The PDK used here is ASAP7 with modified .lib files: the timing, capacitance and power values were changed, while the .lef, .gds and wire RC files are unchanged. All results below are for the modified .lib, and differ from what the original PDK gives.

File: src/rtl/decode_stage_if.sv
// decode_stage_if: bundle between fetch/writeBack/alu and the decode stage.
// master = the environment driving instructions and writebacks; slave = decode_stage.
interface decode_stage_if #(
  parameter int DATA_WIDTH = 32
);
  logic                  stage2;
  logic [31:0]           curInstruction;
  logic                  wbRegWrite;
  logic [4:0]            wbRegAddr;
  logic [DATA_WIDTH-1:0] wbData;

  logic                  stage3;
  logic [5:0]            opcode;
  logic [4:0]            rs;
  logic [4:0]            rt;
  logic [4:0]            rd;
  logic [4:0]            shamt;
  logic [5:0]            funct;
  logic [31:0]           immediate;
  logic [DATA_WIDTH-1:0] readData1;
  logic [DATA_WIDTH-1:0] readData2;
  logic                  regDest;
  logic                  branch;
  logic                  memRead;
  logic                  memToReg;
  logic                  memWrite;
  logic                  aluSrc;
  logic                  regWrite;
  logic [1:0]            aluOP;
  logic                  endProgram;
  logic                  illegal;
  logic                  overrun;

  modport master (
    output stage2, curInstruction, wbRegWrite, wbRegAddr, wbData,
    input  stage3, opcode, rs, rt, rd, shamt, funct, immediate,
           readData1, readData2, regDest, branch, memRead, memToReg,
           memWrite, aluSrc, regWrite, aluOP, endProgram, illegal, overrun
  );

  modport slave (
    input  stage2, curInstruction, wbRegWrite, wbRegAddr, wbData,
    output stage3, opcode, rs, rt, rd, shamt, funct, immediate,
           readData1, readData2, regDest, branch, memRead, memToReg,
           memWrite, aluSrc, regWrite, aluOP, endProgram, illegal, overrun
  );
endinterface

File: src/rtl/decode_stage.sv
// decode_stage: stage 2 of the token-passed MIPS core. Latches the fetched
// instruction, splits fields, decodes controls, owns the 32-entry register
// file and hands operands to alu with a one-cycle stage3 token.
// Optional macro DECODE_BYPASS_EN: writeback in the READ cycle is forwarded
// straight into readData1/readData2 (write-through).
//
// state  | meaning
// IDLE   | waiting for a stage2 token
// DECODE | fields, immediate and controls registered from IR
// READ   | register-file operands registered
// ISSUE  | stage3 token asserted for this single cycle
// HALT   | halt opcode seen; terminal until start
module decode_stage #(
  parameter int         DATA_WIDTH  = 32,
  parameter logic [5:0] HALT_OPCODE = 6'b111111
) (
  input logic           clock,
  input logic           start,
  decode_stage_if.slave bus
);

  typedef enum logic [2:0] {IDLE, DECODE, READ, ISSUE, HALT} state_t;

  state_t                r_state;
  state_t                w_state_next;
  logic [31:0]           r_ir;
  logic [DATA_WIDTH-1:0] r_regs [32];

  logic [5:0]            r_opcode;
  logic [4:0]            r_rs, r_rt, r_rd, r_shamt;
  logic [5:0]            r_funct;
  logic [31:0]           r_imm;
  logic [DATA_WIDTH-1:0] r_rd1, r_rd2;
  logic [8:0]            r_ctrl;
  logic                  r_illegal, r_end, r_overrun;

  logic [8:0]            w_ctrl;
  logic                  w_illegal;
  logic                  w_is_halt;
  logic [DATA_WIDTH-1:0] w_rd1, w_rd2;

  assign w_is_halt = (r_ir[31:26] == HALT_OPCODE);

  // State register.
  always_ff @(posedge clock) begin
    if (start) r_state <= IDLE;
    else       r_state <= w_state_next;
  end

  // Next-state logic.
  always_comb begin
    w_state_next = r_state;
    case (r_state)
      IDLE:    if (bus.stage2) w_state_next = DECODE;
      DECODE:  w_state_next = w_is_halt ? HALT : READ;
      READ:    w_state_next = ISSUE;
      ISSUE:   w_state_next = IDLE;
      HALT:    w_state_next = HALT;
      default: w_state_next = IDLE;
    endcase
  end

  // Control decode of the latched opcode:
  // {regDest, branch, memRead, memToReg, memWrite, aluSrc, regWrite, aluOP}.
  always_comb begin
    w_ctrl    = '0;
    w_illegal = 1'b0;
    case (r_ir[31:26])
      6'b000000: w_ctrl = 9'b1000001_10;
      6'b100011: w_ctrl = 9'b0011011_00;
      6'b101011: w_ctrl = 9'b0000110_00;
      6'b000100: w_ctrl = 9'b0100000_01;
      6'b001000: w_ctrl = 9'b0000011_00;
      default:   w_illegal = !w_is_halt;
    endcase
  end

  // Operand read; register 0 always reads zero.
  always_comb begin
    w_rd1 = (r_rs == 5'd0) ? '0 : r_regs[r_rs];
    w_rd2 = (r_rt == 5'd0) ? '0 : r_regs[r_rt];
`ifdef DECODE_BYPASS_EN
    if (bus.wbRegWrite && (bus.wbRegAddr != 5'd0) && (bus.wbRegAddr == r_rs))
      w_rd1 = bus.wbData;
    if (bus.wbRegWrite && (bus.wbRegAddr != 5'd0) && (bus.wbRegAddr == r_rt))
      w_rd2 = bus.wbData;
`endif
  end

  // Register file: writeback accepted in every state, register 0 never written.
  always_ff @(posedge clock) begin
    if (start) begin
      for (int i = 0; i < 32; i++) r_regs[i] <= '0;
    end else if (bus.wbRegWrite && (bus.wbRegAddr != 5'd0)) begin
      r_regs[bus.wbRegAddr] <= bus.wbData;
    end
  end

  // IR capture, decoded outputs, operands and sticky flags.
  always_ff @(posedge clock) begin
    if (start) begin
      r_ir      <= '0;
      r_opcode  <= '0;
      r_rs      <= '0;
      r_rt      <= '0;
      r_rd      <= '0;
      r_shamt   <= '0;
      r_funct   <= '0;
      r_imm     <= '0;
      r_rd1     <= '0;
      r_rd2     <= '0;
      r_ctrl    <= '0;
      r_illegal <= 1'b0;
      r_end     <= 1'b0;
      r_overrun <= 1'b0;
    end else begin
      if ((r_state == IDLE) && bus.stage2) r_ir <= bus.curInstruction;
      if (r_state == DECODE) begin
        r_opcode  <= r_ir[31:26];
        r_rs      <= r_ir[25:21];
        r_rt      <= r_ir[20:16];
        r_rd      <= r_ir[15:11];
        r_shamt   <= r_ir[10:6];
        r_funct   <= r_ir[5:0];
        r_imm     <= {{16{r_ir[15]}}, r_ir[15:0]};
        r_ctrl    <= w_ctrl;
        r_illegal <= w_illegal;
        if (w_is_halt) r_end <= 1'b1;
      end
      if (r_state == READ) begin
        r_rd1 <= w_rd1;
        r_rd2 <= w_rd2;
      end
      // A token while busy is dropped; in HALT it is silently ignored.
      if (bus.stage2 && (r_state != IDLE) && (r_state != HALT)) r_overrun <= 1'b1;
    end
  end

  assign bus.stage3     = (r_state == ISSUE);
  assign bus.opcode     = r_opcode;
  assign bus.rs         = r_rs;
  assign bus.rt         = r_rt;
  assign bus.rd         = r_rd;
  assign bus.shamt      = r_shamt;
  assign bus.funct      = r_funct;
  assign bus.immediate  = r_imm;
  assign bus.readData1  = r_rd1;
  assign bus.readData2  = r_rd2;
  assign bus.regDest    = r_ctrl[8];
  assign bus.branch     = r_ctrl[7];
  assign bus.memRead    = r_ctrl[6];
  assign bus.memToReg   = r_ctrl[5];
  assign bus.memWrite   = r_ctrl[4];
  assign bus.aluSrc     = r_ctrl[3];
  assign bus.regWrite   = r_ctrl[2];
  assign bus.aluOP      = r_ctrl[1:0];
  assign bus.endProgram = r_end;
  assign bus.illegal    = r_illegal;
  assign bus.overrun    = r_overrun;

endmodule

File: src/flat_wrapper.sv
// flat-port wrapper written by rule: the top's interface ports become plain ports
module decode_stage_flat 
#(
  parameter int         DATA_WIDTH  = 32,
  parameter logic [5:0] HALT_OPCODE = 6'b111111
)
  (clock, start, bus_stage2, bus_curInstruction, bus_wbRegWrite, bus_wbRegAddr, bus_wbData, bus_stage3, bus_opcode, bus_rs, bus_rt, bus_rd, bus_shamt, bus_funct, bus_immediate, bus_readData1, bus_readData2, bus_regDest, bus_branch, bus_memRead, bus_memToReg, bus_memWrite, bus_aluSrc, bus_regWrite, bus_aluOP, bus_endProgram, bus_illegal, bus_overrun);
  decode_stage_if #(.DATA_WIDTH(DATA_WIDTH)) bus_i ();
  input logic clock;
  input logic start;
  input wire logic [$bits(bus_i.stage2)-1:0] bus_stage2;
  input wire logic [$bits(bus_i.curInstruction)-1:0] bus_curInstruction;
  input wire logic [$bits(bus_i.wbRegWrite)-1:0] bus_wbRegWrite;
  input wire logic [$bits(bus_i.wbRegAddr)-1:0] bus_wbRegAddr;
  input wire logic [$bits(bus_i.wbData)-1:0] bus_wbData;
  output wire logic [$bits(bus_i.stage3)-1:0] bus_stage3;
  output wire logic [$bits(bus_i.opcode)-1:0] bus_opcode;
  output wire logic [$bits(bus_i.rs)-1:0] bus_rs;
  output wire logic [$bits(bus_i.rt)-1:0] bus_rt;
  output wire logic [$bits(bus_i.rd)-1:0] bus_rd;
  output wire logic [$bits(bus_i.shamt)-1:0] bus_shamt;
  output wire logic [$bits(bus_i.funct)-1:0] bus_funct;
  output wire logic [$bits(bus_i.immediate)-1:0] bus_immediate;
  output wire logic [$bits(bus_i.readData1)-1:0] bus_readData1;
  output wire logic [$bits(bus_i.readData2)-1:0] bus_readData2;
  output wire logic [$bits(bus_i.regDest)-1:0] bus_regDest;
  output wire logic [$bits(bus_i.branch)-1:0] bus_branch;
  output wire logic [$bits(bus_i.memRead)-1:0] bus_memRead;
  output wire logic [$bits(bus_i.memToReg)-1:0] bus_memToReg;
  output wire logic [$bits(bus_i.memWrite)-1:0] bus_memWrite;
  output wire logic [$bits(bus_i.aluSrc)-1:0] bus_aluSrc;
  output wire logic [$bits(bus_i.regWrite)-1:0] bus_regWrite;
  output wire logic [$bits(bus_i.aluOP)-1:0] bus_aluOP;
  output wire logic [$bits(bus_i.endProgram)-1:0] bus_endProgram;
  output wire logic [$bits(bus_i.illegal)-1:0] bus_illegal;
  output wire logic [$bits(bus_i.overrun)-1:0] bus_overrun;
  assign bus_i.stage2 = bus_stage2;
  assign bus_i.curInstruction = bus_curInstruction;
  assign bus_i.wbRegWrite = bus_wbRegWrite;
  assign bus_i.wbRegAddr = bus_wbRegAddr;
  assign bus_i.wbData = bus_wbData;
  assign bus_stage3 = bus_i.stage3;
  assign bus_opcode = bus_i.opcode;
  assign bus_rs = bus_i.rs;
  assign bus_rt = bus_i.rt;
  assign bus_rd = bus_i.rd;
  assign bus_shamt = bus_i.shamt;
  assign bus_funct = bus_i.funct;
  assign bus_immediate = bus_i.immediate;
  assign bus_readData1 = bus_i.readData1;
  assign bus_readData2 = bus_i.readData2;
  assign bus_regDest = bus_i.regDest;
  assign bus_branch = bus_i.branch;
  assign bus_memRead = bus_i.memRead;
  assign bus_memToReg = bus_i.memToReg;
  assign bus_memWrite = bus_i.memWrite;
  assign bus_aluSrc = bus_i.aluSrc;
  assign bus_regWrite = bus_i.regWrite;
  assign bus_aluOP = bus_i.aluOP;
  assign bus_endProgram = bus_i.endProgram;
  assign bus_illegal = bus_i.illegal;
  assign bus_overrun = bus_i.overrun;
  decode_stage #(.DATA_WIDTH(DATA_WIDTH), .HALT_OPCODE(HALT_OPCODE)) u_core (.clock(clock), .start(start), .bus(bus_i));
endmodule
File: config.mk
export PLATFORM = asap7
export DESIGN_NAME = decode_stage_flat
export DESIGN_NICKNAME = d
export VERILOG_FILES = /design/src/rtl/decode_stage_if.sv /design/src/rtl/decode_stage.sv /design/src/flat_wrapper.sv
export SDC_FILE = /design/constraint.sdc
export NUM_CORES = 2
export LEC_CHECK = 0
export ABC_AREA = 1
export BUFFER_PORTS_ARGS = -buffer_cell BUFx2_ASAP7_75t_R
export CELL_PAD_IN_SITES_DETAIL_PLACEMENT = 1
export CELL_PAD_IN_SITES_GLOBAL_PLACEMENT = 2
export CORE_ASPECT_RATIO = 1.2
export CORE_MARGIN = 1.5
export CORE_UTILIZATION = 42
export CORNER = WC
export DETAILED_ROUTE_END_ITERATION = 8
export GPL_TIMING_DRIVEN = 0
export PLACE_DENSITY_LB_ADDON = 0.1
export SLEW_MARGIN = 20
export SYNTH_ARGS = -nofsm -noshare
export SYNTH_HDL_FRONTEND = slang
export SYNTH_SLANG_ARGS = --single-unit
export WC_NLDM_LIB_FILES = /design/modified/asap7sc7p5t_AO_RVT_SS_nldm_211120.lib /design/modified/asap7sc7p5t_INVBUF_RVT_SS_nldm_220122.lib /design/modified/asap7sc7p5t_OA_RVT_SS_nldm_211120.lib /design/modified/asap7sc7p5t_SIMPLE_RVT_SS_nldm_211120.lib /design/modified/asap7sc7p5t_SEQ_RVT_SS_nldm_220123.lib
File: constraint.sdc
# times in ps, capacitances in fF
create_clock -name clock -period 600 [get_ports clock]
set_input_delay 90 -clock clock [delete_from_list [all_inputs] [get_ports clock]]
set_output_delay 90 -clock clock [all_outputs]
set_load 2 [all_outputs]
File: asap7_excerpts/config.mk
# Some lines of asap7/config.mk
# A value set with ?= is a default, which the design's own settings replace.
export DONT_USE_CELLS          = *x1p*_ASAP7* *xp*_ASAP7*
export DONT_USE_CELLS          += SDF* ICG*
export MIN_ROUTING_LAYER       ?= M2
export MIN_CLK_ROUTING_LAYER   ?= M4
export MAX_ROUTING_LAYER       ?= M7
File: asap7_excerpts/tech.lef
# Some lines of asap7/lef/asap7_tech_1x_201209.lef
LAYER M2
  TYPE ROUTING ;
  DIRECTION HORIZONTAL ;
  WIDTH 0.018 ;
  PITCH 0.045 0.036 ;
END M2
LAYER M3
  TYPE ROUTING ;
  DIRECTION VERTICAL ;
  PITCH 0.036 ;
  WIDTH 0.018 ;
END M3
LAYER M4
  TYPE ROUTING ;
  DIRECTION HORIZONTAL ;
  PITCH 0.048 ;
  WIDTH 0.024 ;
END M4
LAYER M5
  TYPE ROUTING ;
  DIRECTION VERTICAL ;
  PITCH 0.048 ;
  WIDTH 0.024 ;
END M5
LAYER M6
  TYPE ROUTING ;
  DIRECTION HORIZONTAL ;
  PITCH 0.064 ;
  WIDTH 0.032 ;
END M6
LAYER M7
  TYPE ROUTING ;
  DIRECTION VERTICAL ;
  PITCH 0.064 ;
  WIDTH 0.032 ;
  TYPE ROUTING ;
  DIRECTION VERTICAL ;
END M7
# Some lines of asap7/lef/asap7sc7p5t_28_R_1x_220121a.lef
SITE asap7sc7p5t
  CLASS CORE ;
  SIZE 0.054 BY 0.270 ;
END asap7sc7p5t
File: asap7_excerpts/setRC.tcl
# Some lines of asap7/setRC.tcl
# kohm/um and fF/um, for estimates until the routed wires are extracted.
set_layer_rc -layer M2 -resistance 4.62311E-02 -capacitance 1.84542E-01
set_layer_rc -layer M3 -resistance 3.63251E-02 -capacitance 1.53955E-01
set_layer_rc -layer M4 -resistance 2.03083E-02 -capacitance 1.89434E-01
set_layer_rc -layer M5 -resistance 1.93005E-02 -capacitance 1.71593E-01
set_layer_rc -layer M6 -resistance 1.18619E-02 -capacitance 1.76146E-01
set_layer_rc -layer M7 -resistance 1.25311E-02 -capacitance 1.47030E-01
set_wire_rc -signal -resistance 3.23151E-02 -capacitance 1.73323E-01
set_wire_rc -clock -resistance 5.13971E-02 -capacitance 1.44549E-01
File: asap7_excerpts/modified/cells.lib
/* modified .lib: these are not the original PDK's values */
/* An excerpt, not the whole library; the values are the modified ones that the flow read. It holds,
   for a selection of cell families, the type with the most instances after synthesis. Some cells of
   the worst setup path after synthesis are included. Delay tables are given for some arcs of that
   path, cut to the rows and columns near its slews and loads. Further tables are examples, with
   their first few index points only. All files have the units and conditions of the first. Other
   cells, attributes and tables are omitted. */
/* /design/modified/asap7sc7p5t_AO_RVT_SS_nldm_211120.lib (modified) */
library (asap7sc7p5t_AO_RVT_SS_nldm_211120) {
  delay_model : table_lookup;
  capacitive_load_unit (1,ff);
  leakage_power_unit : "1pW";
  time_unit : "1ps";
  voltage_unit : "1V";
  nom_voltage : 0.63;
  lu_table_template (delay_template_7x7_x1) {
    variable_1 : input_net_transition;
    variable_2 : total_output_net_capacitance;
  }
  cell (AO22x2_ASAP7_75t_R) {
    area : 0.1458;
    leakage_power () {
      value : 1949.71;
    }
    pin (Y) {
      direction : output;
      function : "(A1 * A2) + (B1 * B2)";
      timing () {
        related_pin : "A1";
        timing_sense : positive_unate;
        timing_type : combinational;
        cell_rise (delay_template_7x7_x1) {
          index_1 ("5, 10, 20");
          index_2 ("1.44, 2.88");
          values ( \
            "38.4807, 45.7333", \
            "40.1154, 47.3662", \
            "43.3138, 50.5562" \
          );
        }
      }
    }
    pin (A1) {
      direction : input;
      capacitance : 0.612084;
    }
    pin (A2) {
      direction : input;
      capacitance : 0.671824;
    }
    pin (B1) {
      direction : input;
      capacitance : 0.655612;
    }
    pin (B2) {
      direction : input;
      capacitance : 0.706564;
    }
  }
}
/* /design/modified/asap7sc7p5t_INVBUF_RVT_SS_nldm_220122.lib (modified) */
library (asap7sc7p5t_INVBUF_RVT_SS_nldm_211120) {
  lu_table_template (delay_template_7x7_x1) {
    variable_1 : input_net_transition;
    variable_2 : total_output_net_capacitance;
  }
  cell (BUFx12f_ASAP7_75t_R) {
    area : 0.26244;
    pin (Y) {
      direction : output;
      function : "A";
      timing () {
        related_pin : "A";
        timing_sense : positive_unate;
        timing_type : combinational;
        cell_fall (delay_template_7x7_x1) {
          index_1 ("20, 40, 80, 160");
          index_2 ("5.76, 11.52, 23.04");
          values ( \
            "31.6746, 35.4687, 41.7946", \
            "39.1367, 43.0178, 49.384", \
            "49.9955, 54.0849, 60.7601", \
            "64.4023, 68.9155, 76.0059" \
          );
        }
      }
    }
    pin (A) {
      direction : input;
      capacitance : 2.65446;
    }
  }
  cell (BUFx2_ASAP7_75t_R) {
    area : 0.0729;
    leakage_power () {
      value : 1414.43;
    }
    pin (Y) {
      direction : output;
      function : "A";
    }
    pin (A) {
      direction : input;
      capacitance : 0.61793;
    }
  }
  cell (INVx1_ASAP7_75t_R) {
    area : 0.04374;
    leakage_power () {
      value : 551.583;
    }
    pin (Y) {
      direction : output;
      function : "!A";
      timing () {
        related_pin : "A";
        timing_sense : negative_unate;
        timing_type : combinational;
        cell_fall (delay_template_7x7_x1) {
          index_1 ("20, 40, 80, 160");
          index_2 ("0.72, 1.44");
          values ( \
            "13.8542, 17.9537", \
            "18.6814, 24.4748", \
            "25.1936, 33.5451", \
            "34.0924, 45.6246" \
          );
        }
      }
    }
    pin (A) {
      direction : input;
      capacitance : 0.688732;
    }
  }
}
/* /design/modified/asap7sc7p5t_OA_RVT_SS_nldm_211120.lib (modified) */
library (asap7sc7p5t_OA_RVT_SS_nldm_211120) {
  lu_table_template (delay_template_7x7_x1) {
    variable_1 : input_net_transition;
    variable_2 : total_output_net_capacitance;
  }
  power_lut_template (power_template_7x7_x1) {
    variable_1 : input_transition_time;
    variable_2 : total_output_net_capacitance;
  }
  cell (OAI21x1_ASAP7_75t_R) {
    area : 0.11664;
    leakage_power () {
      value : 1355.54;
    }
    pin (Y) {
      direction : output;
      function : "(!A1 * !A2) + (!B)";
      timing () {
        related_pin : "A1";
        timing_sense : negative_unate;
        timing_type : combinational;
        cell_rise (delay_template_7x7_x1) {
          index_1 ("20, 40, 80");
          index_2 ("0.72, 1.44");
          values ( \
            "18.7665, 23.2455", \
            "23.896, 29.2123", \
            "30.5819, 37.4651" \
          );
        }
      }
      internal_power () {
        related_pin : "B";
        when : "(!A1 * A2)";
        rise_power (power_template_7x7_x1) {
          index_1 ("5, 10");
          index_2 ("0.72, 1.44");
          values ( \
            "0.481579, 0.487605", \
            "0.473019, 0.479032" \
          );
        }
      }
    }
    pin (A1) {
      direction : input;
      capacitance : 1.42925;
    }
    pin (A2) {
      direction : input;
      capacitance : 1.21537;
    }
    pin (B) {
      direction : input;
      capacitance : 1.62291;
    }
  }
}
/* /design/modified/asap7sc7p5t_SIMPLE_RVT_SS_nldm_211120.lib (modified) */
library (asap7sc7p5t_SIMPLE_RVT_SS_nldm_211120) {
  lu_table_template (delay_template_7x7_x1) {
    variable_1 : input_net_transition;
    variable_2 : total_output_net_capacitance;
  }
  power_lut_template (power_template_7x7_x1) {
    variable_1 : input_transition_time;
    variable_2 : total_output_net_capacitance;
  }
  cell (AND2x4_ASAP7_75t_R) {
    area : 0.1458;
    leakage_power () {
      value : 2213.29;
    }
    pin (Y) {
      direction : output;
      function : "(A * B)";
      timing () {
        related_pin : "A";
        timing_sense : positive_unate;
        timing_type : combinational;
        cell_rise (delay_template_7x7_x1) {
          index_1 ("5, 10");
          index_2 ("2.88, 5.76");
          values ( \
            "42.1835, 50.8551", \
            "44.3634, 53.0119" \
          );
        }
      }
    }
    pin (A) {
      direction : input;
      capacitance : 0.9147;
    }
    pin (B) {
      direction : input;
      capacitance : 0.878278;
    }
  }
  cell (NAND2x1_ASAP7_75t_R) {
    area : 0.08748;
    leakage_power () {
      value : 428.358;
    }
    pin (Y) {
      direction : output;
      function : "(!A) + (!B)";
      timing () {
        related_pin : "B";
        timing_sense : negative_unate;
        timing_type : combinational;
        cell_rise (delay_template_7x7_x1) {
          index_1 ("10, 20, 40");
          index_2 ("0.72, 1.44");
          values ( \
            "19.4059, 26.2895", \
            "24.3917, 31.0244", \
            "32.1166, 40.8489" \
          );
        }
      }
    }
    pin (A) {
      direction : input;
      capacitance : 1.10988;
    }
    pin (B) {
      direction : input;
      capacitance : 1.10933;
    }
  }
  cell (NOR2x1_ASAP7_75t_R) {
    area : 0.08748;
    leakage_power () {
      value : 960.296;
    }
    pin (Y) {
      direction : output;
      function : "(!A * !B)";
      timing () {
        related_pin : "A";
        timing_sense : negative_unate;
        timing_type : combinational;
        cell_rise (delay_template_7x7_x1) {
          index_1 ("20, 40, 80");
          index_2 ("0.72, 1.44, 2.88");
          values ( \
            "23.5548, 29.5959, 41.4906", \
            "28.5385, 35.7229, 48.2198", \
            "34.3759, 43.4922, 58.4449" \
          );
        }
      }
      internal_power () {
        related_pin : "B";
        rise_power (power_template_7x7_x1) {
          index_1 ("5, 10");
          index_2 ("0.72, 1.44, 2.88");
          values ( \
            "0.31157, 0.316104, 0.318594", \
            "0.303216, 0.308655, 0.313205" \
          );
        }
      }
    }
    pin (A) {
      direction : input;
      capacitance : 1.29748;
    }
    pin (B) {
      direction : input;
      capacitance : 1.3188;
    }
  }
  cell (OR3x1_ASAP7_75t_R) {
    area : 0.08748;
    leakage_power () {
      value : 829.201;
    }
    pin (Y) {
      direction : output;
      function : "(A) + (B) + (C)";
      timing () {
        related_pin : "A";
        timing_sense : positive_unate;
        timing_type : combinational;
        cell_rise (delay_template_7x7_x1) {
          index_1 ("5, 10, 20");
          index_2 ("0.72, 1.44, 2.88");
          values ( \
            "24.4485, 30.6422, 42.5106", \
            "26.6649, 32.8891, 44.8133", \
            "31.085, 37.2762, 49.0649" \
          );
        }
      }
    }
    pin (A) {
      direction : input;
      capacitance : 0.79631;
    }
    pin (B) {
      direction : input;
      capacitance : 0.740809;
    }
    pin (C) {
      direction : input;
      capacitance : 0.741565;
    }
  }
}
/* /design/modified/asap7sc7p5t_SEQ_RVT_SS_nldm_220123.lib (modified) */
library (asap7sc7p5t_SEQ_RVT_SS_nldm_220123) {
  lu_table_template (delay_template_7x7) {
    variable_1 : input_net_transition;
    variable_2 : total_output_net_capacitance;
  }
  power_lut_template (passive_power_template_7x1) {
    variable_1 : input_transition_time;
  }
  cell (DFFHQNx1_ASAP7_75t_R) {
    area : 0.2916;
    leakage_power () {
      value : 2140.8;
    }
    pin (QN) {
      direction : output;
      function : "IQN";
      timing () {
        related_pin : "CLK";
        timing_sense : non_unate;
        timing_type : rising_edge;
        cell_fall (delay_template_7x7) {
          index_1 ("5, 10");
          index_2 ("1.44, 2.88, 5.76");
          values ( \
            "76.479, 89.4261, 108.275", \
            "78.2695, 91.2296, 110.084" \
          );
        }
      }
    }
    pin (CLK) {
      direction : input;
      capacitance : 0.442172;
      internal_power () {
        when : "(!D * !QN)";
        fall_power (passive_power_template_7x1) {
          index_1 ("5, 10");
          values ( \
            "0.631823, 0.628879" \
          );
        }
      }
    }
    pin (D) {
      direction : input;
      capacitance : 0.519479;
    }
    ff (IQN,IQNN) {
      clocked_on : "CLK";
      next_state : "!D";
    }
  }
}
Results with the modified .lib:
[After elaboration in Yosys (flattened, before gate mapping)]
Memory sizes are Yosys's and may differ from the RTL's. A register that Yosys moved wholly into a read port is not among the register bits.
Cells that the tools add are included.
Operators by class
  multiplexer cells: 19
  reduce and logical (&&, ||, !) cells: 14
  eq/ne operators: 11
Operators by type and width (number)
  $mux 32: 3
  $pmux 9 s5: 1
  $reduce_or 32->1: 1
  $mux 5: 5
  $eq 6x6->1 const B: 3
  $pmux 3 s4: 1
  $logic_not 5->1: 2
  $mux 1: 7
  $eq 3x2->1 const B: 2
  $eq 6x3->1 const B: 1
  $eq 6x4->1 const B: 1
  $logic_not 6->1: 1
  $mux 3: 2
  $reduce_bool 5->1: 1
  $reduce_or 5->1: 1
  $logic_and 1x1->1: 4
  $eq 3x1->1 const B: 1
  $eq 3x3->1 const B: 1
  $logic_not 3->1: 1
  $ne 3x3->1 const B: 1
  $reduce_bool 3->1: 1
  $ne 2x2->1 const B: 1
  $reduce_and 2->1: 1
  $logic_not 1->1: 1
Storage, ports and cells
  word-level logic and storage cells: 60
  register bits: 159
  memory bits (writable): 1024
  memories: 1
Memory list
  u_core.r_regs: words 32, width 32, read ports 2, clocked after Yosys merged registers in 2, wr ports 32, RTL line decode_stage.sv:27  | logic [DATA_WIDTH-1:0] r_regs [32];

[Logic depth before layout (Yosys ltp)]
  depth after elaboration: 7
  gate-level depth with buffers: 12
  depth with buffers taken out: 9

[Least setup slack after synthesis]
No wires, ideal clock.
  kind: reg-to-reg
  start: register (tool-made name)
  end: register u_core.r_rd2[25] (netlist: u_core.bus.readData2[25])
  slack: 98.0 ps
  clock period less this slack: 502.0 ps
  arrival: 473.5 ps
  path buffers: 3
  setup time: 28.5 ps
  cell stages (with the launch flop): 13
  cells stage by stage: DFFHQNx1 > BUFx12f > BUFx12f > BUFx12f > NAND2x1 > INVx1 > NOR2x1 > NOR2x1 > OAI21x1 > NOR2x1 > OAI21x1 > NAND2x1 > INVx2
RTL lines
  to (signal assigned): RTL line decode_stage.sv:132  | r_rd2 <= w_rd2;
  to (decl): RTL line decode_stage.sv:33  | logic [DATA_WIDTH-1:0] r_rd1, r_rd2;

[Cells and area after synthesis, for the excerpt's cell types]
Instances and area
  OAI21x1: number 1921, area of all instances 224.065 sq um
  INVx1: number 1589, area of all instances 69.503 sq um
  NOR2x1: number 1478, area of all instances 129.295 sq um
  DFFHQNx1: number 1142, area of all instances 333.007 sq um
  AO22x2: number 650, area of all instances 94.770 sq um
  NAND2x1: number 628, area of all instances 54.937 sq um
  BUFx2: number 340, area of all instances 24.786 sq um
  BUFx12f: number 44, area of all instances 11.547 sq um
  AND2x4: number 23, area of all instances 3.353 sq um
  OR3x1: number 6, area of all instances 0.525 sq um
  other types (22): number 1134, area of all instances 127.590 sq um
  total: number 8955, area of all instances 1073.380 sq um

[Slew, load and delay along the worst setup path after synthesis]
No wires, ideal clock.
Launch
  kind: reg-to-reg
  clock arrival at the launching flip-flop: 0.0 ps
Arc by arc
  DFFHQNx1: pins CLK->QN, edges rise->fall, input transition 0.0 ps, load capacitance 3.97 fF, cell delay 94.8 ps, output arrival 94.8 ps
  BUFx12f: pins A->Y, edges fall->fall, input transition 64.4 ps, load capacitance 19.43 fF, cell delay 54.3 ps, output arrival 149.0 ps
  BUFx12f: pins A->Y, edges fall->fall, input transition 29.0 ps, load capacitance 18.80 fF, cell delay 42.9 ps, output arrival 191.9 ps
  BUFx12f: pins A->Y, edges fall->fall, input transition 26.8 ps, load capacitance 17.27 fF, cell delay 41.2 ps, output arrival 233.1 ps
  NAND2x1: pins B->Y, edges fall->rise, input transition 25.3 ps, load capacitance 0.69 fF, cell delay 26.1 ps, output arrival 259.2 ps
  INVx1: pins A->Y, edges rise->fall, input transition 43.1 ps, load capacitance 1.30 fF, cell delay 24.0 ps, output arrival 283.2 ps
  NOR2x1: pins A->Y, edges fall->rise, input transition 24.7 ps, load capacitance 1.26 fF, cell delay 29.5 ps, output arrival 312.6 ps
  NOR2x1: pins A->Y, edges rise->fall, input transition 38.4 ps, load capacitance 1.42 fF, cell delay 35.4 ps, output arrival 348.0 ps
  OAI21x1: pins A1->Y, edges fall->rise, input transition 35.1 ps, load capacitance 1.32 fF, cell delay 26.9 ps, output arrival 374.9 ps
  NOR2x1: pins B->Y, edges rise->fall, input transition 36.4 ps, load capacitance 1.42 fF, cell delay 31.3 ps, output arrival 406.2 ps
  OAI21x1: pins A1->Y, edges fall->rise, input transition 36.2 ps, load capacitance 1.11 fF, cell delay 25.7 ps, output arrival 431.9 ps
  NAND2x1: pins B->Y, edges rise->fall, input transition 31.8 ps, load capacitance 1.32 fF, cell delay 27.4 ps, output arrival 459.3 ps
  INVx2: pins A->Y, edges fall->rise, input transition 33.8 ps, load capacitance 0.52 fF, cell delay 14.2 ps, output arrival 473.5 ps
End of the path
  arrival: 473.5 ps
  required time: 571.5 ps
  slack: 98.0 ps

Results with the modified .lib:
==> results.py <==
metrics = {
    "run_status": {
        "failed_checks": "negative setup slack",
        "status": "complete, but fails checks",
    },
    "drt": {
        "vias_per_cell": 8.681,
        "wl_m4_um": 4363,
        "first_pass_iters": 7,
        "wl_um": 45440,
        "wl_per_cell_um": 4.558,
        "via_count": 86542,
        "drt_iter0_drc": 1148,
        "wl_m2_um": 15580,
        "wl_m3_um": 23260,
        "ant_nets": 0,
        "drc": 0,
    },
    "cts": {
        "cts_buffers": 59,
        "cts_root_buf": "BUFx16f",
        "clock-sinks": 1142,
        "h-tree-depth": 2,
        "worstSkewPairLatency_ps": 172,
        "cts_buffer_depth": 3,
        "cts_tree": "built",
        "clk_pin_slew_worst_paths_ps": 29,
    },
    "synth": {
        "netlist_instances": 8955,
        "syn_avg_cell_area_sq_um": 0.1199,
        "synthXorXnorAreaFrac": 0,
        "synth-simple-area-share": 0.1819,
        "yosys.cell_types.count": 32,
        "netlist_area_sq_um": 1073,
        "ys.flop_type": "DFFHQNx1",
        "syn_nets": 9028,
        "yosys_warnings": 1,
        "ys_ff_latch": 1142,
        "synth-compound-area-share": 0.3612,
        "synth_comb_area_leader": "compound AO/OA/AOI/OAI gates",
        "ys_seq_area_frac": 0.3102,
        "async_flop_share": 0,
        "synthAdderAreaFrac": 0,
    },
    "floorplan": {
        "die_width_um": 49.15,
        "die_h_um": 58.38,
        "start_util": 0.4226,
        "placementRows": 204,
        "core-area_sq_um": 2540,
        "ioPinCount": 214,
        "dieArea_sq_um": 2869,
    },
    "critical_path": {
        "critPathKind": "reg2reg",
        "crit_arrival_ps": 811,
        "worstPathMaxFanout": 10,
        "required_ps": 738,
        "startpoint_type": "flop",
        "worstSetupEndpointType": "flop",
    },
    "global_route": {
        "grt_max_degree": 27,
        "grt_pass1_wl_um": 58540,
        "grt_pass1_vias": 73199,
        "grt_util_all_layers": 0.1812,
        "grt.overflow.total": 0,
    },
    "place": {
        "io_buffers": 212,
        "dp_cells": 9682,
        "dp_hpwl_um": 35600,
        "gp_congestion": 0.6650,
    },
    "finish": {
        "finish.utilization": 0.4625,
        "area_growth_pct": 9.457,
        "fin_nets": 9486,
        "layout-drive-gt1-share": 0.2484,
        "diodes": 0,
        "final_cells": 9969,
    },
    "run": {
        "max_cap_viol_count": 0,
    },
    "sta": {
        "holdWs_ps": 15.37,
        "hold_viol_final": 0,
        "timing.fmax_ghz": 1.484,
        "fin_skew_ps": 21.34,
        "relSlewSlack": 0.2026,
        "rsz0062_at_grt": "yes",
        "setup_viol": 65,
        "period_minus_slack_ps": 673.7,
        "worst_slack_ps": -73.74,
        "tightest_slew_ps": 255.2,
        "drv_slew": 0,
        "fin_crit_sh": 1.123,
    },
    "power": {
        "power.leakage_nw": 11540,
        "ir_drop_uv": 3347,
        "powerDensity_nw_per_um2": 5564,
    },
    "worst_hold_path": {
        "min_path_type": "in2reg",
    },
}
sequential cells by signal, summed over array words and instances, names as in the netlist, named ones only:
| register | flops |
|---|---|
| u_core.bus.overrun | 1 |
| u_core.bus.rs | 5 |
| u_core.r_regs | 992 |
| u_core.bus.rt | 5 |
| u_core.r_state | 3 |
| u_core.bus.endProgram | 1 |
| u_core.bus.immediate | 16 |
| u_core.bus.opcode | 6 |
| u_core.r_ctrl | 6 |
| u_core.bus.illegal | 1 |
| u_core.bus.readData2 | 32 |
| u_core.bus.readData1 | 32 |
| u_core.r_ir | 32 |
where the power goes:
group / internal (mW) / switching [mW] / total, mW
Clock: 1.40 / 0.702 / 2.10
Sequential: 2.54 / 0.0212 / 2.56
Combinational: 0.802 / 1.06 / 1.87
Total: 4.74 / 1.79 / 6.54
cells in the final DEF, fill, tap and decap left out, drive strengths merged:
master,Yosys,routed
OAI21,1921,1921
AND2,26,26
AOI21,31,31
BUF,808,1286
INV,1662,1687
OA211,33,33
OR2,1,1
DFFHQN,1142,1142
NAND2,634,634
OA21,80,80
NOR3,1,1
OR4,3,3
AND3,14,14
AO21,96,96
AO22,992,992
NOR2,1505,1505
OR3,6,6
cells in the mapped netlist, types with 8 or more instances:
library cell / number / area (sq um)
AND3x1: 8 / 0.6998
DFFHQNx1: 1142 / 333.0
AO22x2: 650 / 94.77
BUFx4: 14 / 1.429
NAND2x1: 628 / 54.94
BUFx4f: 67 / 7.815
INVx2: 71 / 4.141
OAI21x1: 1921 / 224.1
BUFx5: 55 / 6.415
AND2x4: 23 / 3.353
BUFx2: 340 / 24.79
BUFx3: 179 / 15.66
OA211x2: 33 / 3.849
BUFx6f: 109 / 15.89
OA21x2: 80 / 8.165
NOR2x2: 27 / 3.937
AOI21x1: 31 / 3.616
NOR2x1: 1478 / 129.3
AO21x1: 96 / 8.398
AO22x1: 342 / 44.88
BUFx12f: 44 / 11.55
INVx1: 1589 / 69.50
per-stage QoR:
| stage | instance area (sq um) | total power [mW] | setup TNS, ps | setup WS, ps |
|---|---|---|---|---|
| 2_1_floorplan | 1073 | 4.018 | 0 | 98.02 |
| 3_3_place_gp | 1104 | 4.353 | -6973 | -125.7 |
| 3_5_place_dp | 1104 | 4.361 | -7717 | -125.9 |
| 4_1_cts | 1161 | 6.448 | -1462 | -40.23 |
| 5_1_grt | 1175 | 6.605 | -3575 | -76.60 |
| 6_report | 1175 | 6.537 | -2579 | -73.74 |
worst paths after layout:
kind	start	end	slack, ps	depth (start not counted)
min	bus_wbData[5]	u_core.r_regs[1][5]	15	2
min reg2reg	u_core.bus.immediate[4]	u_core.bus.immediate[4]	86	1
max	flop	u_core.bus.readData1[8]	-74	12
max reg2reg	flop	u_core.bus.readData1[8]	-74	12
layout make-up:
cell class / count / area (sq um)
Tap cell: 511 / 14.90
Clock buffer: 81 / 29.57
Buffer: 805 / 97.32
Sequential cell: 1142 / 333.0
Multi-Input combinational cell: 5343 / 588.2
Fill cell: 16876 / 1365
Clock inverter: 25 / 1.677
Timing Repair Buffer: 400 / 35.52
Inverter: 1662 / 74.68
per-layer routing:
layer,track usage,vias up,part of all wire
M5,0.05324,40,0.046
M2,0.3708,50658,0.34
M7,0.001510,-,0.0016
M3,0.3972,5335,0.51
M1,-,29559,-
M4,0.05250,928,0.096
M6,0.001521,22,0.0015
critical path: stages (launching register included):
cell      delay (ps)
DFFHQNx1          86
BUFx12            52
BUFx2             44
BUFx6f            50
BUFx3             92
OAI21x1           32
OAI21x1           29
OAI21x1           23
NOR2x1            61
NOR2x1            63
OAI21x1           33
NAND2x1           31
INVx2             15
cell families (layout without fill, tap and decap cells):
kind of cell | count (synthesis) | in the layout
AOI/OAI and AO/OA | 3153 | 3153
buffers and inverters | 2470 | 2973
DFF | 1142 | 1142
and+or+nand+nor | 2190 | 2190
what timing repair did:
item	CTS	global route
setup buffers	24	41
pin swaps	110	159
hold buffers	96	0
hold endpoints to repair	60	0
resized for setup	441	198
endpoints found under the setup margin	82	65
cloned	11	12
(Power assumes the default switching activity.)
